Note: the PDK is modified. The flow below ran on ASAP7 with modified .lib files, in which the cells' delays, pin capacitances and power were randomly rescaled. The results are therefore not those of the original ASAP7. The other PDK files (.lef, .gds, wire RC) are unchanged.

File: config.mk
export PLATFORM = asap7
export DESIGN_NAME = round_sequencer
export DESIGN_NICKNAME = d
export VERILOG_FILES = /design/src/rtl/round_sequencer.sv
export SDC_FILE = /design/constraint.sdc
export NUM_CORES = 1
export LEC_CHECK = 0
export ABC_AREA = 1
export BUFFER_PORTS_ARGS = -buffer_cell BUFx2_ASAP7_75t_R
export CORE_UTILIZATION = 35
export CORNER = WC
export DETAILED_ROUTE_END_ITERATION = 10
export RECOVER_POWER = 100
export SYNTH_ARGS = -nofsm -noshare
export SYNTH_HDL_FRONTEND = slang
export SYNTH_SLANG_ARGS = --single-unit
export TNS_END_PERCENT = 100
export WC_NLDM_LIB_FILES = /design/modified/asap7sc7p5t_AO_RVT_SS_nldm_211120.lib /design/modified/asap7sc7p5t_INVBUF_RVT_SS_nldm_220122.lib /design/modified/asap7sc7p5t_OA_RVT_SS_nldm_211120.lib /design/modified/asap7sc7p5t_SIMPLE_RVT_SS_nldm_211120.lib /design/modified/asap7sc7p5t_SEQ_RVT_SS_nldm_220123.lib
File: constraint.sdc
# times in ps, capacitances in fF
create_clock -name i_clk -period 300 [get_ports i_clk]
set_input_delay 60 -clock i_clk [delete_from_list [all_inputs] [get_ports i_clk]]
set_output_delay 60 -clock i_clk [all_outputs]
set_load 2 [all_outputs]
File: src/rtl/round_sequencer.sv
// round_sequencer: round-level FSM for the cat/dog/chicken game (key sync, judge, scores, draw handshake, hold).
// Optional ROUND_SEQ_WIN_LIMIT_EN: stop in OVER once a score reaches WIN_SCORE.
module round_sequencer #(
    parameter int WIN_SCORE   = 5,
    parameter int HOLD_CYCLES = 50000000
) (
    input  logic       i_clk,
    input  logic       i_resetn,
    input  logic       i_user_cont_n,
    input  logic [2:0] i_choice,
    input  logic       i_draw_done,
    output logic       o_draw_req,
    output logic [3:0] o_scene,
    output logic [1:0] o_winner,
    output logic [3:0] o_p1_score,
    output logic [3:0] o_p2_score,
    output logic       o_busy,
    output logic       o_game_over
);
    localparam int CNT_W = (HOLD_CYCLES > 1) ? $clog2(HOLD_CYCLES) : 1;
    localparam logic [CNT_W-1:0] HOLD_LAST = CNT_W'(HOLD_CYCLES - 1);

    if (WIN_SCORE < 1 || WIN_SCORE > 9 || HOLD_CYCLES < 1) begin : g_bad_param
        $error("round_sequencer: WIN_SCORE must be 1..9 and HOLD_CYCLES >= 1");
    end

    typedef enum logic [2:0] {S_WAIT1, S_WAIT2, S_JUDGE, S_DRAW, S_HOLD, S_OVER} state_t;

    state_t           r_state, w_next;
    logic             r_s1, r_s2, r_s2_d, r_press;
    logic [1:0]       r_p1, r_p2, w_pick, w_p2_succ, w_winner;
    logic [1:0]       r_winner;
    logic [3:0]       r_scene, w_scene;
    logic [3:0]       r_p1_score, r_p2_score;
    logic [CNT_W-1:0] r_cnt;
    logic             w_hold_end;

    assign w_pick     = (i_choice == 3'b010) ? 2'd1 : (i_choice == 3'b100) ? 2'd2 : 2'd0;
    // p1 wins when its pick is the one that follows p2's in the cat->dog->chicken cycle
    assign w_p2_succ  = (r_p2 == 2'd2) ? 2'd0 : r_p2 + 2'd1;
    assign w_winner   = (r_p1 == r_p2) ? 2'b00 : (r_p1 == w_p2_succ) ? 2'b01 : 2'b10;
    assign w_scene    = 4'(r_p1) * 4'd3 + 4'(r_p2);
    assign w_hold_end = (r_cnt == HOLD_LAST);

    always_ff @(posedge i_clk) begin
        if (!i_resetn) r_state <= S_WAIT1;
        else           r_state <= w_next;
    end

    always_comb begin
        w_next = r_state;
        case (r_state)
            S_WAIT1: w_next = r_press ? S_WAIT2 : S_WAIT1;
            S_WAIT2: w_next = r_press ? S_JUDGE : S_WAIT2;
            S_JUDGE: w_next = S_DRAW;
            S_DRAW:  w_next = i_draw_done ? S_HOLD : S_DRAW;
`ifdef ROUND_SEQ_WIN_LIMIT_EN
            S_HOLD:  w_next = !w_hold_end ? S_HOLD :
                              (r_p1_score >= 4'(WIN_SCORE) || r_p2_score >= 4'(WIN_SCORE)) ? S_OVER : S_WAIT1;
`else
            S_HOLD:  w_next = w_hold_end ? S_WAIT1 : S_HOLD;
`endif
            default: w_next = r_state;
        endcase
    end

    always_ff @(posedge i_clk) begin
        if (!i_resetn) begin
            r_s1       <= 1'b1;
            r_s2       <= 1'b1;
            r_s2_d     <= 1'b1;
            r_press    <= 1'b0;
            r_p1       <= 2'd0;
            r_p2       <= 2'd0;
            r_winner   <= 2'b00;
            r_scene    <= 4'd0;
            r_p1_score <= 4'd0;
            r_p2_score <= 4'd0;
            r_cnt      <= '0;
        end else begin
            r_s1    <= i_user_cont_n;
            r_s2    <= r_s1;
            r_s2_d  <= r_s2;
            r_press <= r_s2_d & ~r_s2;
            if (r_state == S_WAIT1 && r_press) r_p1 <= w_pick;
            if (r_state == S_WAIT2 && r_press) r_p2 <= w_pick;
            if (r_state == S_JUDGE) begin
                r_winner <= w_winner;
                r_scene  <= w_scene;
                if (w_winner == 2'b01 && r_p1_score != 4'd9) r_p1_score <= r_p1_score + 4'd1;
                if (w_winner == 2'b10 && r_p2_score != 4'd9) r_p2_score <= r_p2_score + 4'd1;
            end
            r_cnt <= (r_state == S_HOLD) ? r_cnt + 1'b1 : '0;
        end
    end

    assign o_draw_req = (r_state == S_DRAW);
    assign o_busy     = (r_state != S_WAIT1) && (r_state != S_WAIT2);
    assign o_scene    = r_scene;
    assign o_winner   = r_winner;
    assign o_p1_score = r_p1_score;
    assign o_p2_score = r_p2_score;
`ifdef ROUND_SEQ_WIN_LIMIT_EN
    assign o_game_over = (r_state == S_OVER);
`else
    assign o_game_over = 1'b0;
`endif
endmodule

File: asap7_excerpts/config.mk
# Excerpt of asap7/config.mk
# A value set with ?= is a default, which the design's own settings replace.
export DONT_USE_CELLS          = *x1p*_ASAP7* *xp*_ASAP7*
export DONT_USE_CELLS          += SDF* ICG*
export PLACE_DENSITY ?= 0.60
export MIN_ROUTING_LAYER       ?= M2
export MIN_CLK_ROUTING_LAYER   ?= M4
export MAX_ROUTING_LAYER       ?= M7
File: asap7_excerpts/tech.lef
# Excerpt of asap7/lef/asap7_tech_1x_201209.lef
LAYER M2
  TYPE ROUTING ;
  DIRECTION HORIZONTAL ;
  WIDTH 0.018 ;
  PITCH 0.045 0.036 ;
END M2
LAYER M3
  TYPE ROUTING ;
  DIRECTION VERTICAL ;
  PITCH 0.036 ;
  WIDTH 0.018 ;
END M3
LAYER M4
  TYPE ROUTING ;
  DIRECTION HORIZONTAL ;
  PITCH 0.048 ;
  WIDTH 0.024 ;
END M4
LAYER M5
  TYPE ROUTING ;
  DIRECTION VERTICAL ;
  PITCH 0.048 ;
  WIDTH 0.024 ;
END M5
LAYER M6
  TYPE ROUTING ;
  DIRECTION HORIZONTAL ;
  PITCH 0.064 ;
  WIDTH 0.032 ;
END M6
LAYER M7
  TYPE ROUTING ;
  DIRECTION VERTICAL ;
  PITCH 0.064 ;
  WIDTH 0.032 ;
  TYPE ROUTING ;
  DIRECTION VERTICAL ;
END M7
# Excerpt of asap7/lef/asap7sc7p5t_28_R_1x_220121a.lef
SITE asap7sc7p5t
  CLASS CORE ;
  SIZE 0.054 BY 0.270 ;
END asap7sc7p5t
File: asap7_excerpts/setRC.tcl
# Excerpt of asap7/setRC.tcl
# Resistance in kohm and capacitance in fF, per um of wire. Final timing uses extracted values instead.
set_layer_rc -layer M2 -resistance 4.62311E-02 -capacitance 1.84542E-01
set_layer_rc -layer M3 -resistance 3.63251E-02 -capacitance 1.53955E-01
set_layer_rc -layer M4 -resistance 2.03083E-02 -capacitance 1.89434E-01
set_layer_rc -layer M5 -resistance 1.93005E-02 -capacitance 1.71593E-01
set_layer_rc -layer M6 -resistance 1.18619E-02 -capacitance 1.76146E-01
set_layer_rc -layer M7 -resistance 1.25311E-02 -capacitance 1.47030E-01
set_wire_rc -signal -resistance 3.23151E-02 -capacitance 1.73323E-01
set_wire_rc -clock -resistance 5.13971E-02 -capacitance 1.44549E-01
File: asap7_excerpts/modified/cells.lib
/* modified .lib: these are not the original PDK's values */
/* An excerpt, not the whole library; the values are the modified ones that the flow read. Cells:
   for some kinds of gate, the type with the most total area after synthesis of the first run. It
   also covers part of the worst setup path after layout of the first run. Delay tables are given
   for some arcs of that path, cut to the rows and columns near its slews and loads. Further tables
   are examples, with their first few index points only. All files have the units and conditions of
   the first. Other cells, attributes and tables are omitted. */
/* /design/modified/asap7sc7p5t_AO_RVT_SS_nldm_211120.lib (modified) */
library (asap7sc7p5t_AO_RVT_SS_nldm_211120) {
  delay_model : table_lookup;
  capacitive_load_unit (1,ff);
  leakage_power_unit : "1pW";
  time_unit : "1ps";
  voltage_unit : "1V";
  input_threshold_pct_fall : 50;
  input_threshold_pct_rise : 50;
  nom_voltage : 0.63;
  output_threshold_pct_fall : 50;
  output_threshold_pct_rise : 50;
  slew_lower_threshold_pct_fall : 10;
  slew_lower_threshold_pct_rise : 10;
  slew_upper_threshold_pct_fall : 90;
  slew_upper_threshold_pct_rise : 90;
  lu_table_template (delay_template_7x7_x1) {
    variable_1 : input_net_transition;
    variable_2 : total_output_net_capacitance;
  }
  cell (AO21x1_ASAP7_75t_R) {
    area : 0.08748;
    leakage_power () {
      value : 1292.41;
    }
    pin (Y) {
      direction : output;
      function : "(A1 * A2) + (B)";
      max_capacitance : 46.08;
      timing () {
        related_pin : "A1";
        timing_sense : positive_unate;
        timing_type : combinational;
        cell_rise (delay_template_7x7_x1) {
          index_1 ("5, 10");
          index_2 ("0.72, 1.44, 2.88");
          values ( \
            "27.7194, 33.6178, 44.4852", \
            "29.1378, 35.0398, 45.9056" \
          );
        }
      }
    }
    pin (A1) {
      direction : input;
      capacitance : 0.545376;
      rise_capacitance : 0.545376;
      fall_capacitance : 0.537484;
    }
    pin (A2) {
      direction : input;
      capacitance : 0.559947;
      rise_capacitance : 0.559695;
      fall_capacitance : 0.559947;
    }
    pin (B) {
      direction : input;
      capacitance : 0.560889;
      rise_capacitance : 0.556861;
      fall_capacitance : 0.560889;
    }
  }
}
/* /design/modified/asap7sc7p5t_INVBUF_RVT_SS_nldm_220122.lib (modified) */
library (asap7sc7p5t_INVBUF_RVT_SS_nldm_211120) {
  lu_table_template (delay_template_7x7_x1) {
    variable_1 : input_net_transition;
    variable_2 : total_output_net_capacitance;
  }
  cell (BUFx12f_ASAP7_75t_R) {
    area : 0.26244;
    leakage_power () {
      value : 13578.5;
    }
    pin (Y) {
      direction : output;
      function : "A";
      max_capacitance : 368.64;
    }
    pin (A) {
      direction : input;
      capacitance : 2.067;
      rise_capacitance : 2.067;
      fall_capacitance : 2.06608;
    }
  }
  cell (BUFx3_ASAP7_75t_R) {
    area : 0.08748;
    pin (Y) {
      direction : output;
      function : "A";
      max_capacitance : 92.16;
      timing () {
        related_pin : "A";
        timing_sense : positive_unate;
        timing_type : combinational;
        cell_fall (delay_template_7x7_x1) {
          index_1 ("10, 20, 40");
          index_2 ("1.44, 2.88, 5.76");
          values ( \
            "27.7536, 31.3094, 37.2317", \
            "31.5907, 35.1501, 41.0869", \
            "38.8912, 42.4235, 48.3826" \
          );
        }
      }
    }
    pin (A) {
      direction : input;
      capacitance : 0.558322;
      rise_capacitance : 0.558273;
      fall_capacitance : 0.558322;
    }
  }
  cell (INVx1_ASAP7_75t_R) {
    area : 0.04374;
    leakage_power () {
      value : 707.158;
    }
    pin (Y) {
      direction : output;
      function : "!A";
      max_capacitance : 46.08;
      timing () {
        related_pin : "A";
        timing_sense : negative_unate;
        timing_type : combinational;
        cell_rise (delay_template_7x7_x1) {
          index_1 ("5, 10");
          index_2 ("0.72, 1.44");
          values ( \
            "7.65074, 11.2599", \
            "9.01323, 12.6473" \
          );
        }
      }
    }
    pin (A) {
      direction : input;
      capacitance : 0.613492;
      rise_capacitance : 0.613492;
      fall_capacitance : 0.612799;
    }
  }
}
/* /design/modified/asap7sc7p5t_OA_RVT_SS_nldm_211120.lib (modified) */
library (asap7sc7p5t_OA_RVT_SS_nldm_211120) {
  lu_table_template (delay_template_7x7_x1) {
    variable_1 : input_net_transition;
    variable_2 : total_output_net_capacitance;
  }
  cell (OAI21x1_ASAP7_75t_R) {
    area : 0.11664;
    leakage_power () {
      value : 2367.42;
    }
    pin (Y) {
      direction : output;
      function : "(!A1 * !A2) + (!B)";
      max_capacitance : 46.08;
      timing () {
        related_pin : "A1";
        timing_sense : negative_unate;
        timing_type : combinational;
        cell_rise (delay_template_7x7_x1) {
          index_1 ("5, 10, 20");
          index_2 ("0.72, 1.44");
          values ( \
            "11.9386, 15.6328", \
            "13.0531, 16.7298", \
            "15.4432, 19.1291" \
          );
        }
      }
    }
    pin (A1) {
      direction : input;
      capacitance : 1.38812;
      rise_capacitance : 1.38812;
      fall_capacitance : 1.37495;
    }
    pin (A2) {
      direction : input;
      capacitance : 1.1804;
      rise_capacitance : 1.1804;
      fall_capacitance : 1.17787;
    }
    pin (B) {
      direction : input;
      capacitance : 1.57621;
      rise_capacitance : 1.57496;
      fall_capacitance : 1.57621;
    }
  }
}
/* /design/modified/asap7sc7p5t_SIMPLE_RVT_SS_nldm_211120.lib (modified) */
library (asap7sc7p5t_SIMPLE_RVT_SS_nldm_211120) {
  lu_table_template (delay_template_7x7_x1) {
    variable_1 : input_net_transition;
    variable_2 : total_output_net_capacitance;
  }
  power_lut_template (power_template_7x7_x1) {
    variable_1 : input_transition_time;
    variable_2 : total_output_net_capacitance;
  }
  cell (AND3x1_ASAP7_75t_R) {
    area : 0.08748;
    leakage_power () {
      value : 1161.01;
    }
    pin (Y) {
      direction : output;
      function : "(A * B * C)";
      max_capacitance : 46.08;
      timing () {
        related_pin : "A";
        timing_sense : positive_unate;
        timing_type : combinational;
        cell_rise (delay_template_7x7_x1) {
          index_1 ("5, 10");
          index_2 ("0.72, 1.44");
          values ( \
            "27.8322, 32.8953", \
            "28.8828, 33.916" \
          );
        }
      }
    }
    pin (A) {
      direction : input;
      capacitance : 0.609021;
      rise_capacitance : 0.607221;
      fall_capacitance : 0.609021;
    }
    pin (B) {
      direction : input;
      capacitance : 0.567358;
      rise_capacitance : 0.567358;
      fall_capacitance : 0.557202;
    }
    pin (C) {
      direction : input;
      capacitance : 0.566481;
      rise_capacitance : 0.566481;
      fall_capacitance : 0.554363;
    }
  }
  cell (NAND2x1_ASAP7_75t_R) {
    area : 0.08748;
    leakage_power () {
      value : 775.124;
    }
    pin (Y) {
      direction : output;
      function : "(!A) + (!B)";
      max_capacitance : 46.08;
      internal_power () {
        related_pin : "B";
        rise_power (power_template_7x7_x1) {
          index_1 ("5, 10");
          index_2 ("0.72, 1.44, 2.88");
          values ( \
            "0.195091, 0.201193, 0.205632", \
            "0.187079, 0.194719, 0.200011" \
          );
        }
      }
    }
    pin (A) {
      direction : input;
      capacitance : 0.869405;
      rise_capacitance : 0.869405;
      fall_capacitance : 0.838875;
    }
    pin (B) {
      direction : input;
      capacitance : 0.868977;
      rise_capacitance : 0.868891;
      fall_capacitance : 0.868977;
    }
  }
  cell (NAND2x2_ASAP7_75t_R) {
    area : 0.1458;
    pin (Y) {
      direction : output;
      function : "(!A) + (!B)";
      max_capacitance : 92.16;
      timing () {
        related_pin : "B";
        timing_sense : negative_unate;
        timing_type : combinational;
        cell_rise (delay_template_7x7_x1) {
          index_1 ("5, 10, 20, 40");
          index_2 ("1.44, 2.88, 5.76");
          values ( \
            "12.051, 16.7654, 25.8294", \
            "13.6635, 18.4204, 27.4239", \
            "16.9981, 21.5962, 30.8119", \
            "22.338, 28.3944, 37.9054" \
          );
        }
      }
    }
    pin (A) {
      direction : input;
      capacitance : 1.68375;
      rise_capacitance : 1.68375;
      fall_capacitance : 1.62651;
    }
    pin (B) {
      direction : input;
      capacitance : 1.79629;
      rise_capacitance : 1.79629;
      fall_capacitance : 1.79412;
    }
  }
  cell (NOR2x1_ASAP7_75t_R) {
    area : 0.08748;
    leakage_power () {
      value : 1203.75;
    }
    pin (Y) {
      direction : output;
      function : "(!A * !B)";
      max_capacitance : 46.08;
      timing () {
        related_pin : "B";
        timing_sense : negative_unate;
        timing_type : combinational;
        cell_fall (delay_template_7x7_x1) {
          index_1 ("10, 20, 40");
          index_2 ("0.72, 1.44");
          values ( \
            "9.25119, 12.163", \
            "12.0583, 15.0392", \
            "16.0662, 20.1253" \
          );
        }
      }
      internal_power () {
        related_pin : "B";
        rise_power (power_template_7x7_x1) {
          index_1 ("5, 10, 20");
          index_2 ("0.72, 1.44, 2.88");
          values ( \
            "0.213085, 0.216186, 0.217889", \
            "0.207372, 0.211092, 0.214204", \
            "0.202763, 0.205789, 0.210435" \
          );
        }
      }
    }
    pin (A) {
      direction : input;
      capacitance : 0.968411;
      rise_capacitance : 0.940485;
      fall_capacitance : 0.968411;
    }
    pin (B) {
      direction : input;
      capacitance : 0.984324;
      rise_capacitance : 0.984324;
      fall_capacitance : 0.982549;
    }
  }
  cell (OR3x1_ASAP7_75t_R) {
    area : 0.08748;
    leakage_power () {
      value : 1622.35;
    }
    pin (Y) {
      direction : output;
      function : "(A) + (B) + (C)";
      max_capacitance : 46.08;
      timing () {
        related_pin : "A";
        timing_sense : positive_unate;
        timing_type : combinational;
        cell_rise (delay_template_7x7_x1) {
          index_1 ("5, 10, 20");
          index_2 ("0.72, 1.44, 2.88");
          values ( \
            "13.4756, 16.8894, 23.431", \
            "14.6972, 18.1278, 24.7003", \
            "17.1335, 20.5459, 27.0437" \
          );
        }
      }
    }
    pin (A) {
      direction : input;
      capacitance : 0.593113;
      rise_capacitance : 0.593113;
      fall_capacitance : 0.592314;
    }
    pin (B) {
      direction : input;
      capacitance : 0.551775;
      rise_capacitance : 0.544654;
      fall_capacitance : 0.551775;
    }
    pin (C) {
      direction : input;
      capacitance : 0.552338;
      rise_capacitance : 0.542689;
      fall_capacitance : 0.552338;
    }
  }
  cell (TIELOx1_ASAP7_75t_R) {
    area : 0.04374;
    leakage_power () {
      value : 2.60985;
    }
    pin (L) {
      direction : output;
      function : "0";
    }
  }
  cell (XOR2x2_ASAP7_75t_R) {
    area : 0.16038;
    leakage_power () {
      value : 5134.79;
    }
    pin (Y) {
      direction : output;
      function : "(A * !B) + (!A * B)";
      max_capacitance : 92.16;
      timing () {
        related_pin : "A";
        timing_sense : positive_unate;
        timing_type : combinational;
        when : "!B";
        cell_rise (delay_template_7x7_x1) {
          index_1 ("5, 10");
          index_2 ("1.44, 2.88, 5.76");
          values ( \
            "19.114, 22.6469, 28.7341", \
            "19.9568, 23.4822, 29.5651" \
          );
        }
      }
    }
    pin (A) {
      direction : input;
      capacitance : 0.821837;
      rise_capacitance : 0.760002;
      fall_capacitance : 0.821837;
    }
    pin (B) {
      direction : input;
      capacitance : 0.874121;
      rise_capacitance : 0.874121;
      fall_capacitance : 0.866357;
    }
  }
}
/* /design/modified/asap7sc7p5t_SEQ_RVT_SS_nldm_220123.lib (modified) */
library (asap7sc7p5t_SEQ_RVT_SS_nldm_220123) {
  lu_table_template (delay_template_7x7) {
    variable_1 : input_net_transition;
    variable_2 : total_output_net_capacitance;
  }
  power_lut_template (passive_power_template_7x1) {
    variable_1 : input_transition_time;
  }
  cell (DFFHQNx1_ASAP7_75t_R) {
    area : 0.2916;
    leakage_power () {
      value : 3903.82;
    }
    pin (QN) {
      direction : output;
      function : "IQN";
      max_capacitance : 46.08;
      timing () {
        related_pin : "CLK";
        timing_sense : non_unate;
        timing_type : rising_edge;
        cell_fall (delay_template_7x7) {
          index_1 ("40, 80");
          index_2 ("0.72, 1.44, 2.88");
          values ( \
            "67.4015, 74.2904, 85.1505", \
            "76.2321, 83.1137, 93.9693" \
          );
        }
      }
    }
    pin (CLK) {
      direction : input;
      capacitance : 0.424306;
      rise_capacitance : 0.424239;
      fall_capacitance : 0.424306;
      internal_power () {
        when : "(!D * !QN)";
        fall_power (passive_power_template_7x1) {
          index_1 ("5, 10, 20");
          values ( \
            "0.455815, 0.453691, 0.449553" \
          );
        }
      }
    }
    pin (D) {
      direction : input;
      capacitance : 0.49849;
      rise_capacitance : 0.49849;
      fall_capacitance : 0.492724;
    }
    ff (IQN,IQNN) {
      clocked_on : "CLK";
      next_state : "!D";
    }
  }
}
Results with the modified .lib:
# [Cells and area after synthesis of the first run, for the excerpt's cell types]
[synth_cell_usage] cell_type="DFFHQNx1" count=51 area_um2=14.872
[synth_cell_usage] cell_type="NOR2x1" count=51 area_um2=4.461
[synth_cell_usage] cell_type="NAND2x1" count=45 area_um2=3.937
[synth_cell_usage] cell_type="INVx1" count=46 area_um2=2.012
[synth_cell_usage] cell_type="XOR2x2" count=12 area_um2=1.925
[synth_cell_usage] cell_type="OAI21x1" count=13 area_um2=1.516
[synth_cell_usage] cell_type="AND3x1" count=13 area_um2=1.137
[synth_cell_usage] cell_type="NAND2x2" count=6 area_um2=0.875
[synth_cell_usage] cell_type="OR3x1" count=9 area_um2=0.787
[synth_cell_usage] cell_type="AO21x1" count=8 area_um2=0.700
[synth_cell_usage] cell_type="BUFx12f" count=1 area_um2=0.262
[synth_cell_usage] cell_type="BUFx3" count=1 area_um2=0.087
[synth_cell_usage] cell_type="TIELOx1" count=1 area_um2=0.044
[synth_cell_usage] cell_type="other types (22)" count=73 area_um2=8.952
[synth_cell_usage] cell_type="all cells" count=330 area_um2=41.568

# [Cell delays on the worst setup path of the routed design of the first run]
# With extracted wires. A load is pins plus wire; the timer also models wire resistance, so a delay can differ from the table's value at that load.
[layout_launch] path_type="flip-flop to output port" launch_clock_arrival_ps=90.2
[layout_arcs] cell_type="DFFHQNx1" pins="CLK->QN" edge_in_out="rise->fall" input_wire_delay_ps=0.0 input_slew_ps=47.2 fanout=2 load_fF=1.67 cell_delay_ps=77.6
[layout_arcs] cell_type="BUFx6f" pins="A->Y" edge_in_out="fall->fall" input_wire_delay_ps=0.1 input_slew_ps=35.5 fanout=3 load_fF=4.36 cell_delay_ps=37.5
[layout_arcs] cell_type="NAND2x2" pins="B->Y" edge_in_out="fall->rise" input_wire_delay_ps=0.5 input_slew_ps=16.3 fanout=2 load_fF=2.07 cell_delay_ps=17.7
[layout_arcs] cell_type="NOR2x1" pins="B->Y" edge_in_out="rise->fall" input_wire_delay_ps=0.3 input_slew_ps=24.7 fanout=1 load_fF=0.65 cell_delay_ps=12.7
[layout_arcs] cell_type="BUFx3" pins="A->Y" edge_in_out="fall->fall" input_wire_delay_ps=0.0 input_slew_ps=18.6 fanout=1 load_fF=2.30 cell_delay_ps=33.1
[layout_path_end] arrival_ps=270.0 t_required_ps=240.0 slack_ps=-30.0

Results with the modified .lib:
==> results of run 1 <==
## power breakdown
part / switching [mW] / internal, mW / total, mW
sequential: 0.000698 / 0.160 / 0.161
combinational: 0.00718 / 0.00534 / 0.0131
clock: 0.0512 / 0.0255 / 0.0766
## routing by layer
metal  global-route usage, %  up-vias  share of wire, %
M1                         -     1129                 -
M2                      10.7     1344                44
M4                      1.56       14               6.1
M6                         0        0                 0
M5                     0.969        0               1.5
M3                      9.67       72                48
M7                         0        -                 0
## cells in the mapped netlist
| library cell | count |
|---|---|
| OA21x2 | 7 |
| NAND3x1 | 6 |
| INVx3 | 1 |
| BUFx4f | 1 |
| AOI21x1 | 6 |
| INVx2 | 3 |
| OA211x2 | 6 |
| NAND2x2 | 6 |
| NOR2x1 | 51 |
| TIELOx1 | 1 |
| OR4x1 | 1 |
| OR2x2 | 4 |
| DFFHQNx1 | 51 |
| NOR3x2 | 1 |
| NOR2x2 | 10 |
| XOR2x2 | 12 |
| NAND2x1 | 45 |
| BUFx2 | 2 |
| BUFx6f | 1 |
| AO21x1 | 8 |
| BUFx3 | 1 |
| AND3x4 | 1 |
| BUFx12f | 1 |
| OR3x2 | 1 |
| AND4x1 | 1 |
| OAI21x1 | 13 |
| AOI22x1 | 1 |
| OR3x1 | 9 |
| XNOR2x2 | 3 |
| XNOR2x1 | 2 |
| NOR3x1 | 4 |
| AND3x1 | 13 |
| AND3x2 | 2 |
| AND2x2 | 9 |
| INVx1 | 46 |
## flip-flops by register name, summed over array words and instances, names as in the netlist
signal and flops:
r_cnt 26, o_p1_score 4, o_p2_score 4, o_scene 4
r_state 3, o_winner 2, r_p1 2, r_p2 2
r_press 1, r_s1 1, r_s2 1, r_s2_d 1
## cells by family after synthesis
kind of cell / Yosys count
AOI/OAI and AO/OA: 41
xor gates and xnor gates: 17
and+or+nand+nor: 164
buffers and inverters: 56
DFF: 51
other: 1
## final cells by class
cell class                      count  area (um^2)
Sequential cell                    51         14.9
Timing Repair Buffer               55         4.91
Fill cell                         589         68.2
Tie cell                            1       0.0437
Multi-Input combinational cell    222         23.7
Inverter                           50         2.35
Clock buffer                        6        0.627
Tap cell                           80         2.33
Clock inverter                      2        0.175
## repair_timing
action                                  CTS  global route
pin swaps                                 1             2
hold endpoints to repair                  1             0
setup buffers                            10             8
hold buffers                              1             0
resized for setup                        13             3
endpoints found under the setup margin    6            30
## worst register-to-register path, stage by stage (launching register included)
cell and delay (ps):
DFFHQNx1 77, BUFx3 32, INVx1 16, OR3x1 52, INVx2 40, NAND2x2 28, OA21x2 33, NOR2x1 10
## worst max-delay path by stage
stage,cells past startpoint,slack [ps],from,end
2_1_floorplan,6,17,r_p2[0],o_p2_score[3]
3_3_place_gp,6,16,r_cnt[5],r_cnt[12]
3_5_place_dp,5,12,r_cnt[1],r_cnt[10]
4_1_cts,4,-31,r_state[2],o_draw_req
5_1_grt,4,-40,r_state[2],o_draw_req
6_report,4,-30,r_state[2],o_draw_req
## per-stage QoR
stage          TNS (ps)  hold slack [ps]
6_report          -49.5             8.62
5_1_grt            -100             6.80
4_1_cts            -152             7.28
3_5_place_dp          0             57.0
3_3_place_gp          0             56.4
2_1_floorplan         0             56.3
==> flow_metrics.env, run 1 <==
export IMPL_period_needed_ps=330
export IMPL_syn_cell_area_um2=41.6
export IMPL_synth_compound_area_share_pct=10.8
export IMPL_wirelength_um=608
export IMPL_cts_path_max_buffers=2
export IMPL_cp_max_fo=3
export IMPL_relSlewSlack_pct=73.5
export IMPL_fp_row_count=40
export IMPL_io_buffers=22
export IMPL_power_mw=0.250
export IMPL_tightestPinTransition_ps=84.7
export IMPL_drv_cap=0
export IMPL_viasPerCell=5.48
export IMPL_design_die_area_um2=166
export IMPL_cts_tree="done"
export IMPL_antenna_cells=0
export IMPL_arrival_ps=270
export IMPL_cp_data_required_time_ps=240
export IMPL_numClockSinks=51
export IMPL_grt_start_max_net_pins=17
export IMPL_r2r_cells=7
export IMPL_synth_top_area_share_pct=35.8
export IMPL_yosysWarnings=1
export IMPL_max_stage_delay_ps=78
export IMPL_synth_simple_gate_area_share_pct=39.5
export IMPL_synth_comb_area_leader="simple AND/OR/NAND/NOR gates"
export IMPL_m4_length_um=37
export IMPL_min_delay_start="i_draw_done"
export IMPL_finalWorstSetupSlack_ps=-30.0
export IMPL_ant_nets=0
export IMPL_cp_start_kind="register"
export IMPL_ir_worst_vdd_mv=3.07
export IMPL_worstHoldPathCells=4
export IMPL_dp_slack_ps=12.5
export IMPL_grt_pass1_vias=2420
export IMPL_synth_seq_cells=51
export IMPL_grt_usage_pct=4.71
export IMPL_outcome="finished with violations"
export IMPL_num_vias=2559
export IMPL_fp_dieH_um=12.9
export IMPL_cp_slowest_cell="DFFHQNx1"
export IMPL_clkTransAtPathRegs_ps=47
export IMPL_dpl_instance_area_um2=46.1
export IMPL_syn_nets=337
export IMPL_synthCells=330
export IMPL_fin_worst_skew_ps=8.44
export IMPL_layout_nets=393
export IMPL_syn_area_per_cell_um2=0.126
export IMPL_setup_violations_final=2
export IMPL_final_cell_mix="NOR2x1 (51), DFFHQNx1 (51), NAND2x1 (43)"
export IMPL_routabilityCongestion=0.503
export IMPL_drt_pass1_iter_count=3
export IMPL_crit_family="flip-flops"
export IMPL_hold_viol=0
export IMPL_final_cells=467
export IMPL_path_buf_inv=2
export IMPL_synth_area_leaders="DFFHQNx1 (36%), NOR2x1 (11%), NAND2x1 (9.5%), INVx1 (4.8%), XOR2x2 (4.6%)"
export IMPL_placed_cells=440
export IMPL_place_hpwl_um=463
export IMPL_htreeDepth=2
export IMPL_overflow=0
export IMPL_reg2reg_from="r_state[2]"
export IMPL_drive_gt1_share_pct=34.9
export IMPL_period_share_pct=110
export IMPL_yosysUniqueCellTypes=35
export IMPL_holdCritPathClass="input port to register"
export IMPL_hold_end="r_state[2]"
export IMPL_cts_root_buf="BUFx4"
export IMPL_wl_per_cell_um=1.30
export IMPL_fp_dieW_um=12.9
export IMPL_route_detailed_drc=0
export IMPL_clkLatencyLatePin_ps=90
export IMPL_rrSetupSlack_ps=0.9
export IMPL_synthXorXnorAreaFrac_pct=6.63
export IMPL_yosysSeqAreaShare_pct=35.8
export IMPL_synthAdderAreaFrac_pct=0
export IMPL_synth_largest_area_cell="DFFHQNx1"
export IMPL_leakagePower_nw=723
export IMPL_wl_m2_um=266
export IMPL_drt_iter0_drc=45
export IMPL_syn2layout_area_growth_pct=18.0
export IMPL_rsz0062_at_grt="yes"
export IMPL_initial_core_util_pct=35.5
export IMPL_crit_chain="BUFx6f -> NAND2x2 -> NOR2x1 -> BUFx3"
export IMPL_critPathKind="register to primary output"
export IMPL_p_per_area_nw_per_um2=5100
export IMPL_ios=24
export IMPL_violations="negative setup slack"
export IMPL_final_cell_area_um2=49.0
export IMPL_grt_pass1_wl_mm=1.04
export IMPL_cts_buffers=5
export IMPL_fp_coreArea_um2=117
export IMPL_m3WireLength_um=294
export IMPL_worstReg2RegEnd="o_p1_score[2]"
export IMPL_fin_util_pct=41.8
export IMPL_fmax_mhz=3030
export IMPL_slew_viol_final=0
export IMPL_worst_setup_path_end_kind="primary output"
No activity file was read; power rests on OpenSTA's default activity.
==> run 2: changes to the inputs <==
Settings changed: CTS_BUF_LIST set to BUFx16f_ASAP7_75t_R, HOLD_SLACK_MARGIN set to 12.0.
Results with the modified .lib:
==> flow_metrics.env, run 2 (synthesis results as in run 1) <==
export IMPL_min_delay_start="i_user_cont_n"
export IMPL_fp_dieH_um=12.9
export IMPL_postCtsHoldBufs=0
export IMPL_cts_tree="done"
export IMPL_syn2layout_area_growth_pct=15.8
export IMPL_final_cells=449
export IMPL_cts_buffers=5
export IMPL_worstHoldPathCells=2
export IMPL_overflow=0
export IMPL_fp_row_count=40
export IMPL_numClockSinks=51
export IMPL_tightestPinTransition_ps=85.1
export IMPL_rrSetupSlack_ps=14
export IMPL_grt_start_max_net_pins=17
export IMPL_leakagePower_nw=683
export IMPL_grt_pass1_wl_mm=1.02
export IMPL_cp_data_required_time_ps=240
export IMPL_power_mw=0.308
export IMPL_viasPerCell=5.54
export IMPL_drv_cap=0
export IMPL_cp_max_fo=5
export IMPL_cts_path_max_buffers=2
export IMPL_ant_nets=0
export IMPL_final_cell_mix="NOR2x1 (51), DFFHQNx1 (51), INVx1 (45)"
export IMPL_wl_per_cell_um=1.33
export IMPL_clkLatencyLatePin_ps=60
export IMPL_grt_usage_pct=4.65
export IMPL_critPathKind="register to primary output"
export IMPL_worstReg2RegEnd="r_cnt[15]"
export IMPL_drive_gt1_share_pct=30.6
export IMPL_hold_end="r_s1"
export IMPL_antenna_cells=0
export IMPL_arrival_ps=231
export IMPL_r2r_cells=6
export IMPL_num_vias=2488
export IMPL_outcome="finished clean"
export IMPL_cts_root_buf="BUFx16f"
export IMPL_period_share_pct=97.1
export IMPL_p_per_area_nw_per_um2=6390
export IMPL_clkTransAtPathRegs_ps=18
export IMPL_holdCritPathClass="input port to register"
export IMPL_layout_nets=375
export IMPL_relSlewSlack_pct=73.4
export IMPL_placed_cells=440
export IMPL_hold_viol=0
export IMPL_io_buffers=22
export IMPL_fin_worst_skew_ps=4.25
export IMPL_top_register="r_cnt"
export IMPL_initial_core_util_pct=35.5
export IMPL_ios=24
export IMPL_fmax_mhz=3430
export IMPL_rsz0062_at_grt="yes"
export IMPL_wirelength_um=596
export IMPL_period_needed_ps=291
export IMPL_timing_setup_tns_ps=0
export IMPL_ir_worst_vdd_mv=4.37
export IMPL_largest_register_ffs=26
export IMPL_place_hpwl_um=463
export IMPL_fp_dieW_um=12.9
export IMPL_routabilityCongestion=0.503
export IMPL_worst_setup_path_end_kind="primary output"
export IMPL_htreeDepth=2
export IMPL_drt_iter0_drc=55
export IMPL_reg2reg_from="r_state[2]"
export IMPL_fp_coreArea_um2=117
export IMPL_setup_violations_final=0
export IMPL_grt_pass1_vias=2343
export IMPL_route_detailed_drc=0
export IMPL_design_die_area_um2=166
export IMPL_drt_pass1_iter_count=3
export IMPL_cp_start_kind="register"
export IMPL_slew_viol_final=0
## run 2: changes by cell type in the layout (fill, tap and decap cells not counted), sizes merged
cell | previous run | this run
BUF | 61 | 42
INV | 52 | 53
## run 2: what timing repair did
action | CTS | global route
setup buffers | 0 | 2
pin swaps | 0 | 2
resized for setup | 2 | 4
gates cloned | 0 | 0
setup endpoints to repair | 1 | 13
## run 2: per-stage QoR
| step | worst slack [ps] | hold slack, ps | utilization [%] | instance area [um^2] |
|---|---|---|---|---|
| 2_1_floorplan | 17.4 | 56.3 | - | 41.6 |
| 3_3_place_gp | 15.6 | 56.4 | 39.3 | 46.1 |
| 3_5_place_dp | 12.5 | 57.0 | 39.3 | 46.1 |
| 4_1_cts | 0.511 | 31.1 | 40.9 | 47.9 |
| 5_1_grt | -0.778 | 30.1 | 41.1 | 48.1 |
| 6_report | 8.82 | 32.0 | 41.1 | 48.1 |
## run 2: area by class of cell
cell class | count | area (um^2)
multi-input cells | 222 | 23.7
repair buffers | 37 | 3.06
flip-flops and latches | 51 | 14.9
fillers | 586 | 69.1
tie cells | 1 | 0.0437
inverters | 50 | 2.30
clock buffers | 5 | 1.60
clock inverters | 3 | 0.219
well taps | 80 | 2.33
## run 2: how the worst max path moves through the flow
stage	from	endpoint	slack [ps]	cells past startpoint
floorplan	r_p2[0]	o_p2_score[3]	17	6
global placement	r_cnt[5]	r_cnt[12]	16	6
detailed placement	r_cnt[1]	r_cnt[10]	12	5
CTS	r_state[2]	r_cnt[6]	0.5	6
global route	r_state[2]	o_draw_req	-0.8	3
finish	r_state[2]	o_draw_req	9	3
## run 2: layer usage
layer | GRT usage [%] | wire length (um) | up-vias
M5 | 0.994 | 9 | 0
M3 | 9.43 | 286 | 60
M7 | 0 | 0 | -
M4 | 1.64 | 36 | 15
M6 | 0 | 0 | 0
M1 | - | - | 1093
M2 | 10.6 | 264 | 1320
## run 2: worst max-delay path, cell delays in order (launching register included)
cell and delay, ps:
DFFHQNx1 94, NAND2x2 30, NOR2x1 14, BUFx3 33
## run 2: report_power, final
group          switching, mW  internal, mW
clock                 0.0592        0.0727
combinational        0.00705       0.00514
sequential          0.000710         0.162
